### src/rtl/ldm_stm_seq_pkg.sv
// ldm_stm_seq_pkg: shared CPU constants and the block-transfer sequencer state encoding.
package ldm_stm_seq_pkg;
   typedef enum logic [1:0] {IDLE, XFER, FIN} state_t;
   localparam int unsigned WORD_STRIDE = 4;
endpackage

### src/rtl/ldm_stm_seq_prio_enc16.sv
// prio_enc16: index of the lowest set bit of a 16-bit mask plus a nonzero flag.
module prio_enc16 (
   input  logic [15:0] i_mask,
   output logic [3:0]  o_idx,
   output logic        o_valid
);
   always_comb begin
      o_idx = '0;
      for (int i = 15; i >= 0; i--)
         if (i_mask[i]) o_idx = 4'(i);
   end
   assign o_valid = |i_mask;
endmodule

### src/rtl/ldm_stm_seq.sv
// ldm_stm_seq: LDM/STM block-transfer sequencer, one memory beat per selected register.
module ldm_stm_seq
   import ldm_stm_seq_pkg::*;
#(
   parameter int DW = 32
) (
   input  logic          CLK,
   input  logic          RST,
   input  logic          START,
   input  logic          IS_LOAD,
   input  logic          UP,
   input  logic [15:0]   REG_LIST,
   input  logic [DW-1:0] BASE_ADDR,
   output logic [3:0]    RF_RADDR,
   input  logic [DW-1:0] RF_RDATA,
   output logic [3:0]    RF_WADDR,
   output logic [DW-1:0] RF_WDATA,
   output logic          RF_WEN,
   output logic          MEM_REQ,
   output logic          MEM_WE,
   output logic [DW-1:0] MEM_ADDR,
   output logic [DW-1:0] MEM_WDATA,
   input  logic          MEM_ACK,
   input  logic [DW-1:0] MEM_RDATA,
   output logic          BUSY,
   output logic          DONE,
   output logic [DW-1:0] WB_ADDR
);
   state_t        r_state;
   logic          r_is_load;
   logic [15:0]   r_mask;
   logic [DW-1:0] r_addr;
   logic [DW-1:0] r_wb;
   logic          r_rf_wen;
   logic [3:0]    r_rf_waddr;
   logic [DW-1:0] r_rf_wdata;
   logic [3:0]    w_idx;
   logic          w_valid;
   logic [4:0]    w_cnt;
   logic [DW-1:0] w_span;
   logic          w_beat;
   logic          w_last;

   prio_enc16 u_enc (
      .i_mask  (r_mask),
      .o_idx   (w_idx),
      .o_valid (w_valid)
   );

   always_comb begin
      w_cnt = '0;
      for (int i = 0; i < 16; i++)
         w_cnt = w_cnt + 5'(REG_LIST[i]);
   end

   assign w_span = DW'(w_cnt) * DW'(WORD_STRIDE);
   assign w_beat = (r_state == XFER) && w_valid && MEM_ACK;
   // the beat in flight is the last one when it is the only bit left in the mask
   assign w_last = (r_mask & (r_mask - 16'd1)) == '0;

   always_ff @(posedge CLK or posedge RST) begin
      if (RST) begin
         r_state    <= IDLE;
         r_is_load  <= 1'b0;
         r_mask     <= '0;
         r_addr     <= '0;
         r_wb       <= '0;
         r_rf_wen   <= 1'b0;
         r_rf_waddr <= '0;
         r_rf_wdata <= '0;
      end else begin
         r_rf_wen <= 1'b0;
         case (r_state)
            IDLE: if (START) begin
               r_is_load <= IS_LOAD;
               r_mask    <= REG_LIST;
               r_addr    <= UP ? BASE_ADDR : BASE_ADDR - w_span;
               r_wb      <= UP ? BASE_ADDR + w_span : BASE_ADDR - w_span;
               r_state   <= (REG_LIST == '0) ? FIN : XFER;
            end
            XFER: if (w_beat) begin
               r_mask     <= r_mask & ~(16'd1 << w_idx);
               r_addr     <= r_addr + DW'(WORD_STRIDE);
               r_rf_wen   <= r_is_load;
               r_rf_waddr <= w_idx;
               r_rf_wdata <= MEM_RDATA;
               if (w_last) r_state <= FIN;
            end
            default: r_state <= IDLE;
         endcase
      end
   end

   assign BUSY      = r_state != IDLE;
   assign DONE      = r_state == FIN;
   assign MEM_REQ   = r_state == XFER;
   assign MEM_WE    = MEM_REQ && !r_is_load;
   assign MEM_ADDR  = r_addr;
   assign MEM_WDATA = MEM_WE ? RF_RDATA : '0;
   assign RF_RADDR  = w_idx;
   assign RF_WEN    = r_rf_wen;
   assign RF_WADDR  = r_rf_waddr;
   assign RF_WDATA  = r_rf_wdata;
   assign WB_ADDR   = r_wb;
endmodule

### config.mk
export PLATFORM = asap7
export DESIGN_NAME = ldm_stm_seq
export DESIGN_NICKNAME = d
export VERILOG_FILES = /design/src/rtl/ldm_stm_seq_pkg.sv /design/src/rtl/ldm_stm_seq_prio_enc16.sv /design/src/rtl/ldm_stm_seq.sv
export SDC_FILE = /design/constraint.sdc
export NUM_CORES = 1
export LEC_CHECK = 0
export ABC_AREA = 1
export BUFFER_PORTS_ARGS = -buffer_cell BUFx2_ASAP7_75t_R
export CORE_UTILIZATION = 25
export CORNER = TC
export DETAILED_ROUTE_END_ITERATION = 8
export GPL_ROUTABILITY_DRIVEN = 0
export PLACE_DENSITY = 0.55
export SYNTH_ARGS = -nofsm -noshare
export SYNTH_HDL_FRONTEND = slang
export SYNTH_SLANG_ARGS = --single-unit
export TNS_END_PERCENT = 1
### constraint.sdc
# times in ps, capacitances in fF
create_clock -name CLK -period 970 [get_ports CLK]
set_input_delay 194 -clock CLK [delete_from_list [all_inputs] [get_ports CLK]]
set_output_delay 194 -clock CLK [all_outputs]
set_load 1 [all_outputs]
### Word level (Yosys, flattened, before mapping)

Index checks and enable logic that the tools add are counted.

* register bits: 120
* logic and storage cells: 82

* add/subtract/negate cells: 19
* eq/ne operators: 5
* shift operators: 1
* muxes and demuxes: 32
* bitwise gates (word level): 3
* reductions and logical operators: 14

Operator list (number)
* $mux W32: 5
* $mux W4: 16
* $pmux W32 S2: 1
* $add A5 B1 Y5: 11
* $add A32 B3 Y32 const B: 1
* $add A32 B7 Y32: 1
* $and A16 B16 Y16: 2
* $logic_not A16 Y1: 2
* $mux W16: 2
* $pmux W16 S2: 1
* $sub A32 B7 Y32: 1
* $not A16 Y16: 1
* $reduce_or A16 Y1: 1
* $shl A1 B4 Y16 const A: 1
* $sub A16 B1 Y16 const B: 1
* $mux W2: 4
* $reduce_and A3 Y1: 2
* $add A4 B1 Y5: 1
* $add A3 B1 Y4: 1
* $ne A2 B1 Y1 const B: 2
* $pmux W2 S2: 1
* $reduce_and A2 Y1: 2
* $reduce_bool A2 Y1: 2
* $add A2 B1 Y3: 1
* 8 further kinds: 11

### Longest topological paths before layout

Gate-level depths: netlist (run 1).

* depth after elaboration: 21
* gate-level depth with buffers: 25
* depth with buffers taken out: 25

### Cells and area by module

Synthesis (run 1) repeated with hierarchy kept, for this count alone.

* cell total of the unflattened synthesis: 1257
* area total of the unflattened synthesis: 148.045 um^2

By module, submodules not included
* ldm_stm_seq: times used 1, cells an instance 1217, area each 144.575 um^2, seq. area each 45.490 um^2
* prio_enc16: times used 1, cells an instance 40, area each 3.470 um^2, seq. area each 0.000 um^2

### Least setup slack after synthesis (run 1)

No wires, ideal clock.

* path kind: in2reg
* start point: in REG_LIST[7]
* end point: reg r_addr[20] (netlist: MEM_ADDR[20])
* arrival time: 936.2 ps
* required time: 941.5 ps
* slack: 5.3 ps
* cell stages on the path: 25
* cells stage by stage: INVx1 -> FAx1 -> INVx1 -> FAx1 -> INVx1 -> FAx1 -> INVx1 -> FAx1 -> AND2x2 -> FAx1 -> INVx1 -> FAx1 -> INVx1 -> FAx1 -> FAx1 -> INVx1 -> NAND2x1 -> AND2x2 -> NAND2x1 -> NOR2x1 -> NAND2x1 -> OA21x2 -> NAND2x1 -> AO21x1 -> OAI21x1

* cells in the longest elaborated chain, start to end: 13

RTL lines
* start: declaration: RTL line ldm_stm_seq.sv:12 `input logic [15:0] REG_LIST,`
* $add A5 B1 Y5 (9 in a row): RTL line ldm_stm_seq.sv:53 `w_cnt = w_cnt + 5'(REG_LIST[i]);`
* $sub A32 B7 Y32: RTL line ldm_stm_seq.sv:77 `r_addr <= UP ? BASE_ADDR : BASE_ADDR - w_span;`
* $mux W32: RTL line ldm_stm_seq.sv:77
* $mux W32: RTL line ldm_stm_seq.sv:74 `IDLE: if (START) begin`
* $pmux W32 S2: RTL line ldm_stm_seq.sv:73 `case (r_state)`
* end signal: assignment: RTL line ldm_stm_seq.sv:77
* end signal: assignment: RTL line ldm_stm_seq.sv:83 `r_addr <= r_addr + DW'(WORD_STRIDE);`
* end: declaration: RTL line ldm_stm_seq.sv:32 `logic [DW-1:0] r_addr;`

No other way between the ends. The select of a mux whose other input is x is not followed.
A chain may end at the register's enable or synchronous reset.

### Final worst setup path (run 1)

* start point: in REG_LIST[9]
* end point: reg r_addr[19] (netlist: MEM_ADDR[19])

* cells in the longest elaborated chain, start to end: 11

RTL lines (RTL line)
* $add A5 B1 Y5 (7 in a row): ldm_stm_seq.sv:53
* $sub A32 B7 Y32: ldm_stm_seq.sv:77
* $mux W32: ldm_stm_seq.sv:77
* $mux W32: ldm_stm_seq.sv:74
* $pmux W32 S2: ldm_stm_seq.sv:73

No other way between the ends. The select of a mux whose other input is x is not followed.

==> run metrics, run 1 <==
PwrDens 7000 nW/um^2; Syn Area/Cell 0.118 sq um; Worst Setup End Kind register; Root Buffer Master BUFx8; Slew Viols, Final 0; router iterations before antenna repair 4; clock slew at reported path FFs 12 ps; vias in the first global route 11.1k; Post-Syn Area 146 sq um; ANT nets after route 0; CTS tree done; hold_buf cts 0; cell count after synthesis 1241; Synthesis Warnings 1; die outline width 26.2 microns; final hold vios 0; area delta synth->final 22.5%; leakage power 124 nW; ys flop type DFFASRHQNx1; post-synth top area share 31.1%; Starting DRT DRC Count 247; status complete, no violations; worst min-delay path class register to register; clk buf depth 2; DIE HEIGHT 26.2 microns; FP Rows 89; critical path class primary input to register; top cells by area, synth DFFASRHQNx1 (31%), AO21x1 (8.7%), AND3x1 (7.9%), INVx1 (6.3%), NOR2x1 (5.9%); H-tree depth 4; placeable core area 580 sq um; IO Pins 259; unrepaired setup endpoints after global routing no; gr ovfl total 0; post-CTS setup buffers 0; Async SR Flop Fraction 100%; post-place setup slack -6.87 ps; simple-gate share of the synthesized area 28.6%; routed wl M3 1990 microns; max_cap viols 0; Hold WS 56.6 ps; Worst Tran Pin Value 263 ps; crit start category primary input; routed length per instance 2.51 microns; Global Route Usage Sum 7.86%; Adder-Cell Fraction of Synth Area 2.37%; Slew HR 17.8%; M2 wire length 1900 microns; crit-path max FO 3; Post-DP Area 172 sq um; fin crit period 900 ps; vias 12.4k; cts repair resizes 0; fin crit share 92.8%; FMAX 1110 MHz; Die Area 685 sq um; DP Wirelength 3410 microns; post-synth top area cell DFFASRHQNx1; DR WL M4 493 microns; skew final 14.5 ps; share of layout cells above drive strength 1 30.1%; largest net degree at the start of global routing 111; Final Worst Setup Slack 70.1 ps; Synth cell types 45; largest family of logic cells by synthesized area simple AND/OR/NAND/NOR gates; Setup Total Neg Slack 0 ps; commonest non-fill, non-tap cell in the layout BUFx2; Port Buffers 258; DRC errors left 0; n_diodes 0; TritonCTS buffer count 17; Via density 6.94; post-synthesis xor/xnor area fraction 4.22%; CTS Sinks 120; most frequent cells in the layout BUFx2 (258), INVx1 (208), AO21x1 (146), AND3x1 (132); first-pass GRT wire length 6570 microns; worst skew pair latency 87 ps; Fillers 2823; top layer in use M5; Power Total 1.25 mW; Peak VDD IR 2720 uV; Synth Register Bits 120; sequential element share of the synthesized area 31.1%; cell area after layout 179 sq um; Compound-Gate Fraction of Synth Area 23.3%; Final nets 1722; WP data arrival 946 ps; Crit path required time 1016 ps; initial core utilization 25.2%; WL final 4460 microns; Final setup viols 0
==> Yosys cell counts (3+ instances only) <==
library cell	count
AND2x2	73
AND3x1	132
AND4x1	14
AND5x1	8
AO21x1	146
AOI21x1	68
AOI22x1	12
BUFx2	64
DFFASRHQNx1	120
FAx1	15
INVx1	212
INVx2	4
MAJx2	3
NAND2x1	82
NAND3x1	11
NOR2x1	98
NOR3x1	5
OA211x2	5
OA21x2	36
OAI21x1	50
OAI22x1	3
OR3x1	10
OR4x1	7
XOR2x1	4
XOR2x2	31
==> kinds of logic (layout without fill, tap and decap cells) <==
logic type | count (synthesis) | count (layout)
xor+xnor | 38 | 38
simple gates | 451 | 451
compound gates | 327 | 327
fa+ha+maj | 18 | 18
other cells | 1 | 120
flops | 120 | 120
buf+inv | 286 | 528
==> registers in the layout (all words and copies together) (netlist names) <==
signal and cells:
MEM_ADDR 32, RF_WDATA 32, WB_ADDR 32, r_mask 16, RF_WADDR 4, r_state 2
RF_WEN 1, r_is_load 1
==> final timing paths <==
check                      cells after the start  slack [ps]                    start                  endpoint
min in group asynchronous                      2         158                      RST  RF_WDATA[15]$_DFFE_PP0P_
min                                            1          57  MEM_ADDR[5]$_DFFE_PP0P_   MEM_ADDR[5]$_DFFE_PP0P_
max reg2reg                                   10         421    r_mask[2]$_DFFE_PP0P_  MEM_ADDR[11]$_DFFE_PP0P_
max                                           26          70              REG_LIST[9]  MEM_ADDR[19]$_DFFE_PP0P_
min reg2reg                                    1          57  MEM_ADDR[5]$_DFFE_PP0P_   MEM_ADDR[5]$_DFFE_PP0P_
max in group asynchronous                      3         617                      RST  MEM_ADDR[27]$_DFFE_PP0P_
==> metrics by stage <==
| stage | cells | utilization (%) |
|---|---|---|
| 5_1_grt | 1780 | 30.9 |
| 4_1_cts | 1780 | 30.9 |
| 2_1_floorplan | 1360 | - |
| 3_3_place_gp | 1748 | 29.6 |
| 6_report | 1780 | 30.9 |
| 3_5_place_dp | 1748 | 29.6 |
==> final cells by class <==
class	count	area [sq um]	share of cell area [%]
sequential	120	45.5	25.4
timing repair buffer	280	20.8	11.6
clock buffer	20	5.86	3.27
tap	178	5.19	2.90
clock inverter	12	1.31	0.733
tie	120	5.25	2.93
multi-input combinational	834	85.6	47.8
inverter	216	9.58	5.35
==> critical path, cell delays in order <==
cell     delay, ps
BUFx2           16
INVx1           15
FAx1            54
INVx1           22
FAx1            62
INVx1           22
FAx1            51
INVx1           17
FAx1            70
AND2x2          35
FAx1            40
INVx1           27
FAx1            29
INVx1           18
FAx1            37
FAx1            34
INVx1           18
NAND2x1         12
AND2x2          26
NAND2x1         19
INVx1           18
BUFx3           23
AO21x1          23
AOI21x1         17
OAI21x1         18
AOI22x1         23
==> report_power, final <==
| group | internal [mW] | switching, mW |
|---|---|---|
| clock network | 0.134 | 0.0819 |
| logic | 0.334 | 0.402 |
| registers | 0.251 | 0.0497 |
| total | 0.719 | 0.534 |
==> per-layer routing <==
layer | up-vias | global-route usage (%)
M7 | - | 0
M6 | 0 | 0
M5 | 0 | 1.58
M4 | 90 | 2.82
M3 | 756 | 14.4
M2 | 6934 | 19.8
M1 | 4577 | -
Note: power is estimated with default switching activity, not from simulation.
==> run 2, diff against run 1 <==
- PLACE_DENSITY: 0.55 -> 0.54
- clock period: 970 -> 1030 ps (I/O delays scaled with it)
==> run metrics, run 2 (same netlist as run 1, synthesis figures left out) <==
status complete, no violations (unchanged); post-CTS setup buffers 0 (unchanged); Slew Viols, Final 0 (unchanged); die outline width 26.2 microns (unchanged); vias in the first global route 11.2k (was 11.1k); clk buf depth 2 (unchanged); Setup Total Neg Slack 0 ps (unchanged); area delta synth->final 22.0% (was 22.5%); worst r2r path cells 10 (unchanged); WL final 4380 microns (was 4460 microns); worst r2r dst MEM_ADDR[11]$_DFFE_PP0P_ (unchanged); worst hold start MEM_ADDR[5]$_DFFE_PP0P_ (unchanged); largest net degree at the start of global routing 79 (was 111); CTS tree done (unchanged); commonest non-fill, non-tap cell in the layout BUFx2 (unchanged); initial core utilization 25.2% (unchanged); max_cap viols 0 (unchanged); skew final 10.3 ps (was 14.5 ps); crit start category primary input (unchanged); placeable core area 580 sq um (unchanged); Worst Setup End Kind register (unchanged); Worst Hold End MEM_ADDR[5]$_DFFE_PP0P_ (unchanged); Finished Layout Cells 1770 (was 1780); final core utilization 30.7% (was 30.9%); clock slew at reported path FFs 12 ps (about the same); Hold WS 57.8 ps (was 56.6 ps); Fillers 2785 (was 2823); gr ovfl total 0 (unchanged); IO Pins 259 (unchanged); Starting DRT DRC Count 258 (was 247); Final setup viols 0 (unchanged); unrepaired setup endpoints after global routing no (unchanged); R2R setup slack 481 ps (was 421 ps); WP data arrival 997 ps (was 946 ps); critical path class primary input to register (unchanged); first-pass GRT wire length 6450 microns (was 6570 microns); final hold vios 0 (unchanged); most frequent cells in the layout BUFx2 (260), INVx1 (208), AO21x1 (146), AND3x1 (132) (was BUFx2 (258), INVx1 (208), AO21x1 (146), AND3x1 (132)); Slew HR 15.6% (was 17.8%); worst skew pair latency 84 ps (was 87 ps); ANT nets after route 0 (unchanged); n_diodes 0 (unchanged); FP Rows 89 (unchanged); DP Wirelength 3350 microns (was 3410 microns); cts repair resizes 0 (unchanged); leakage power 123 nW (was 124 nW); Die Area 685 sq um (unchanged); DIE HEIGHT 26.2 microns (unchanged); Port Buffers 258 (unchanged); Global Route Usage Sum 7.69% (was 7.86%); area of the multi-input gates 85.6 sq um (unchanged); Worst R2R Start r_mask[2]$_DFFE_PP0P_ (unchanged); share of layout cells above drive strength 1 29.6% (was 30.1%); Crit path required time 1076 ps (was 1016 ps); crit-path max FO 4 (was 3); H-tree depth 4 (unchanged); worst min-delay path class register to register (unchanged); router iterations before antenna repair 4 (unchanged); hold_buf cts 0 (unchanged); Hold Path Depth 1 (unchanged); Peak VDD IR 2070 uV (was 2720 uV); total area of sequential cells 45.5 sq um (unchanged); TritonCTS buffer count 17 (unchanged); PwrDens 6590 nW/um^2 (was 7000 nW/um^2); Final nets 1712 (was 1722); Via density 6.89 (was 6.94); Power Total 1.17 mW (was 1.25 mW); Placed Cells 1738 (was 1748); fin crit share 92.4%; CTS Sinks 120 (unchanged); vias 12.2k (was 12.4k); routed length per instance 2.48 microns (was 2.51 microns); fin crit period 951 ps; Root Buffer Master BUFx8 (unchanged); DRC errors left 0 (unchanged); Worst Tran Pin Value 270 ps (was 263 ps); FMAX 1050 MHz
## run 2: changes by cell type in the layout (fill, tap and decap cells not counted), moves of 2 or more
cell / delta
BUFx10: +3
INVx6: -2
BUFx3: -11
BUFx2: +2
INVx3: -3
INVx4: +3
## run 2: final cells by class
| type | instances | area share (%) |
|---|---|---|
| tie | 120 | 2.95 |
| sequential | 120 | 25.5 |
| tap | 178 | 2.91 |
| clock inverter | 8 | 0.393 |
| clock buffer | 24 | 3.62 |
| timing repair buffer | 270 | 11.2 |
| multi-input combinational | 834 | 48.0 |
| inverter | 216 | 5.38 |
## run 2: critical path: stages
cell and delay [ps]:
BUFx2 18, INVx1 15, FAx1 52, INVx1 20
FAx1 77, INVx1 22, FAx1 52, INVx1 17
FAx1 75, AND2x2 38, FAx1 45, INVx1 28
FAx1 24, INVx1 18, FAx1 30, FAx1 40
INVx1 17, NAND2x1 17, AND2x2 25, NAND2x1 19
INVx1 26, NAND2x1 25, NAND2x1 17, AND3x1 33
NOR2x1 16, AOI22x1 23
## run 2: worst max path at each step
stage                                    end  slack (ps)         from  cells past startpoint
CTS                  WB_ADDR[12]$_DFFE_PP0P_          73  REG_LIST[7]                     26
global route         WB_ADDR[12]$_DFFE_PP0P_          35  REG_LIST[7]                     26
finish               WB_ADDR[12]$_DFFE_PP0P_          79  REG_LIST[7]                     26
detailed placement   WB_ADDR[28]$_DFFE_PP0P_          -5  REG_LIST[7]                     26
global placement     WB_ADDR[28]$_DFFE_PP0P_           6  REG_LIST[7]                     26
floorplan           MEM_ADDR[20]$_DFFE_PP0P_          53  REG_LIST[7]                     25
## run 2: routing by layer
metal	wire [microns]	GRT usage [%]	up-vias
M7	0	0	-
M2	1820	18.6	6777
M5	102	1.73	0
M1	-	-	4559
M4	541	3.43	92
M3	1920	14.0	769
M6	0	0	0
## run 2: report_power, final
group	total (mW)	internal, mW	leakage, nW	switching (mW)
clock network	0.206	0.134	10.8	0.0721
logic	0.685	0.310	91.4	0.374
registers	0.283	0.236	21.0	0.0467
total	1.17	0.681	123	0.493
## run 2: through the flow
stage | setup slack, ps | instance area [sq um]
2_1_floorplan | 53.3 | 151
3_3_place_gp | 6.36 | 171
3_5_place_dp | -4.52 | 171
4_1_cts | 72.9 | 178
5_1_grt | 35.0 | 178
6_report | 78.6 | 178
==> run 3, diff against run 2 <==
- clock period: 1030 -> 1010 ps (I/O delays scaled with it)
==> run metrics, run 3 (same netlist as run 1, synthesis figures left out) <==
critical path class primary input to register (unchanged); router iterations before antenna repair 3 (was 4); final hold vios 0 (unchanged); commonest non-fill, non-tap cell in the layout BUFx2 (unchanged); most frequent cells in the layout BUFx2 (259), INVx1 (208), AO21x1 (146), AND3x1 (132) (was BUFx2 (260), INVx1 (208), AO21x1 (146), AND3x1 (132)); fin crit period 943 ps; Peak VDD IR 2340 uV (was 2070 uV); largest net degree at the start of global routing 73 (was 79); DIE HEIGHT 26.2 microns (unchanged); post-CTS setup buffers 0 (unchanged); Slew HR 15.7% (was 15.6%); CTS Sinks 120 (unchanged); IO Pins 259 (unchanged); ANT nets after route 0 (unchanged); Die Area 685 sq um (unchanged); DRC errors left 0 (unchanged); Finished Layout Cells 1770 (unchanged); cts repair resizes 0 (unchanged); skew final 15.6 ps (was 10.3 ps); Worst Tran Pin Value 270 ps (about the same); hold_buf cts 0 (unchanged); FMAX 1060 MHz; WP data arrival 989 ps (was 997 ps); TritonCTS buffer count 17 (unchanged); vias 12.2k (about the same); worst min-delay path class register to register (unchanged); fin crit share 93.4%; die outline width 26.2 microns (unchanged); Final nets 1712 (unchanged); unrepaired setup endpoints after global routing no (unchanged); PwrDens 6660 nW/um^2 (was 6590 nW/um^2); Slew Viols, Final 0 (unchanged); WL final 4390 microns (was 4380 microns); leakage power 122 nW (was 123 nW); Placed Cells 1738 (unchanged); worst skew pair latency 88 ps (was 84 ps); first-pass GRT wire length 6460 microns (was 6450 microns); Port Buffers 258 (unchanged); clk buf depth 2 (unchanged); FP Rows 89 (unchanged); crit-path max FO 4 (unchanged); status complete, no violations (unchanged); DP Wirelength 3340 microns (was 3350 microns); Final setup viols 0 (unchanged); n_diodes 0 (unchanged); Starting DRT DRC Count 231 (was 258); gr ovfl total 0 (unchanged); H-tree depth 4 (unchanged); Root Buffer Master BUFx8 (unchanged); CTS tree done (unchanged); Crit path required time 1055 ps (was 1076 ps); Power Total 1.19 mW (was 1.17 mW); max_cap viols 0 (unchanged); area delta synth->final 21.8% (was 22.0%); share of layout cells above drive strength 1 29.6% (unchanged); routed length per instance 2.48 microns (about the same); Via density 6.89 (about the same); clock slew at reported path FFs 13 ps (was 12 ps); Global Route Usage Sum 7.69% (about the same); placeable core area 580 sq um (unchanged); vias in the first global route 11.0k (was 11.2k); crit start category primary input (unchanged); initial core utilization 25.2% (unchanged); Worst Setup End Kind register (unchanged)
-- run 3: changes by cell type in the layout (fill, tap and decap cells not counted), moves of 2 or more --
| cell | previous run | this run |
|---|---|---|
| INVx3 | 3 | 6 |
| BUFx10 | 4 | 0 |
| INVx4 | 4 | 2 |
| INVx5 | 2 | 4 |
-- run 3: final cells by class --
type	count	area [sq um]
clock buffer	19	5.55
clock inverter	13	1.39
fill	2766	402
inverter	216	9.58
multi-input combinational	834	85.6
sequential	120	45.5
tap	178	5.19
tie	120	5.25
timing repair buffer	270	19.9
-- run 3: critical path, stage by stage --
cell	delay, ps
BUFx2	18
INVx1	15
FAx1	54
INVx1	21
FAx1	76
INVx1	22
FAx1	53
INVx1	18
FAx1	72
AND2x2	36
FAx1	41
INVx1	27
FAx1	25
INVx1	18
FAx1	31
FAx1	41
INVx1	17
NAND2x1	17
AND2x2	25
NAND2x1	18
INVx1	26
NAND2x1	25
NAND2x1	16
AND3x1	33
NOR2x1	16
AOI22x1	21
-- run 3: per-layer routing --
layer | vias to the layer above | global-route usage, % | wire [microns] | part of all wire, %
M3 | 693 | 14.0 | 1950 | 44
M4 | 88 | 3.67 | 534 | 12
M2 | 6859 | 18.5 | 1820 | 42
M6 | 0 | 0 | 0 | 0
M7 | - | 0 | 0 | 0
M1 | 4561 | - | - | -
M5 | 0 | 1.58 | 84 | 1.9
-- run 3: through the flow --
step	instance area (sq um)	hold slack [ps]	util, %	TNS, ps	setup slack, ps
2_1_floorplan	151	55.3	-	0	37.3
3_3_place_gp	171	57.5	29.5	-2.40	-2.21
3_5_place_dp	171	58.3	29.5	-33.3	-14.2
4_1_cts	178	58.9	30.7	0	66.1
5_1_grt	178	60.4	30.7	0	25.1
6_report	178	58.9	30.7	0	66.6
-- run 3: worst paths after layout --
| kind | from | cells past startpoint | slack, ps | to |
|---|---|---|---|---|
| max | REG_LIST[7] | 26 | 67 | WB_ADDR[12]$_DFFE_PP0P_ |
| min | WB_ADDR[14]$_DFFE_PP0P_ | 1 | 59 | WB_ADDR[14]$_DFFE_PP0P_ |
| max reg2reg | r_state[1]$_DFFE_PP0P_ | 7 | 458 | MEM_ADDR[5]$_DFFE_PP0P_ |
| min reg2reg | WB_ADDR[14]$_DFFE_PP0P_ | 1 | 59 | WB_ADDR[14]$_DFFE_PP0P_ |
| max in group asynchronous | RST | 3 | 708 | WB_ADDR[3]$_DFFE_PP0P_ |
| min in group asynchronous | RST | 2 | 149 | RF_WDATA[20]$_DFFE_PP0P_ |
-- run 3: where the power goes --
part | total (mW) | switching (mW) | internal (mW)
Sequential | 0.288 | 0.0472 | 0.241
Clock | 0.200 | 0.0778 | 0.122
Combinational | 0.696 | 0.382 | 0.315
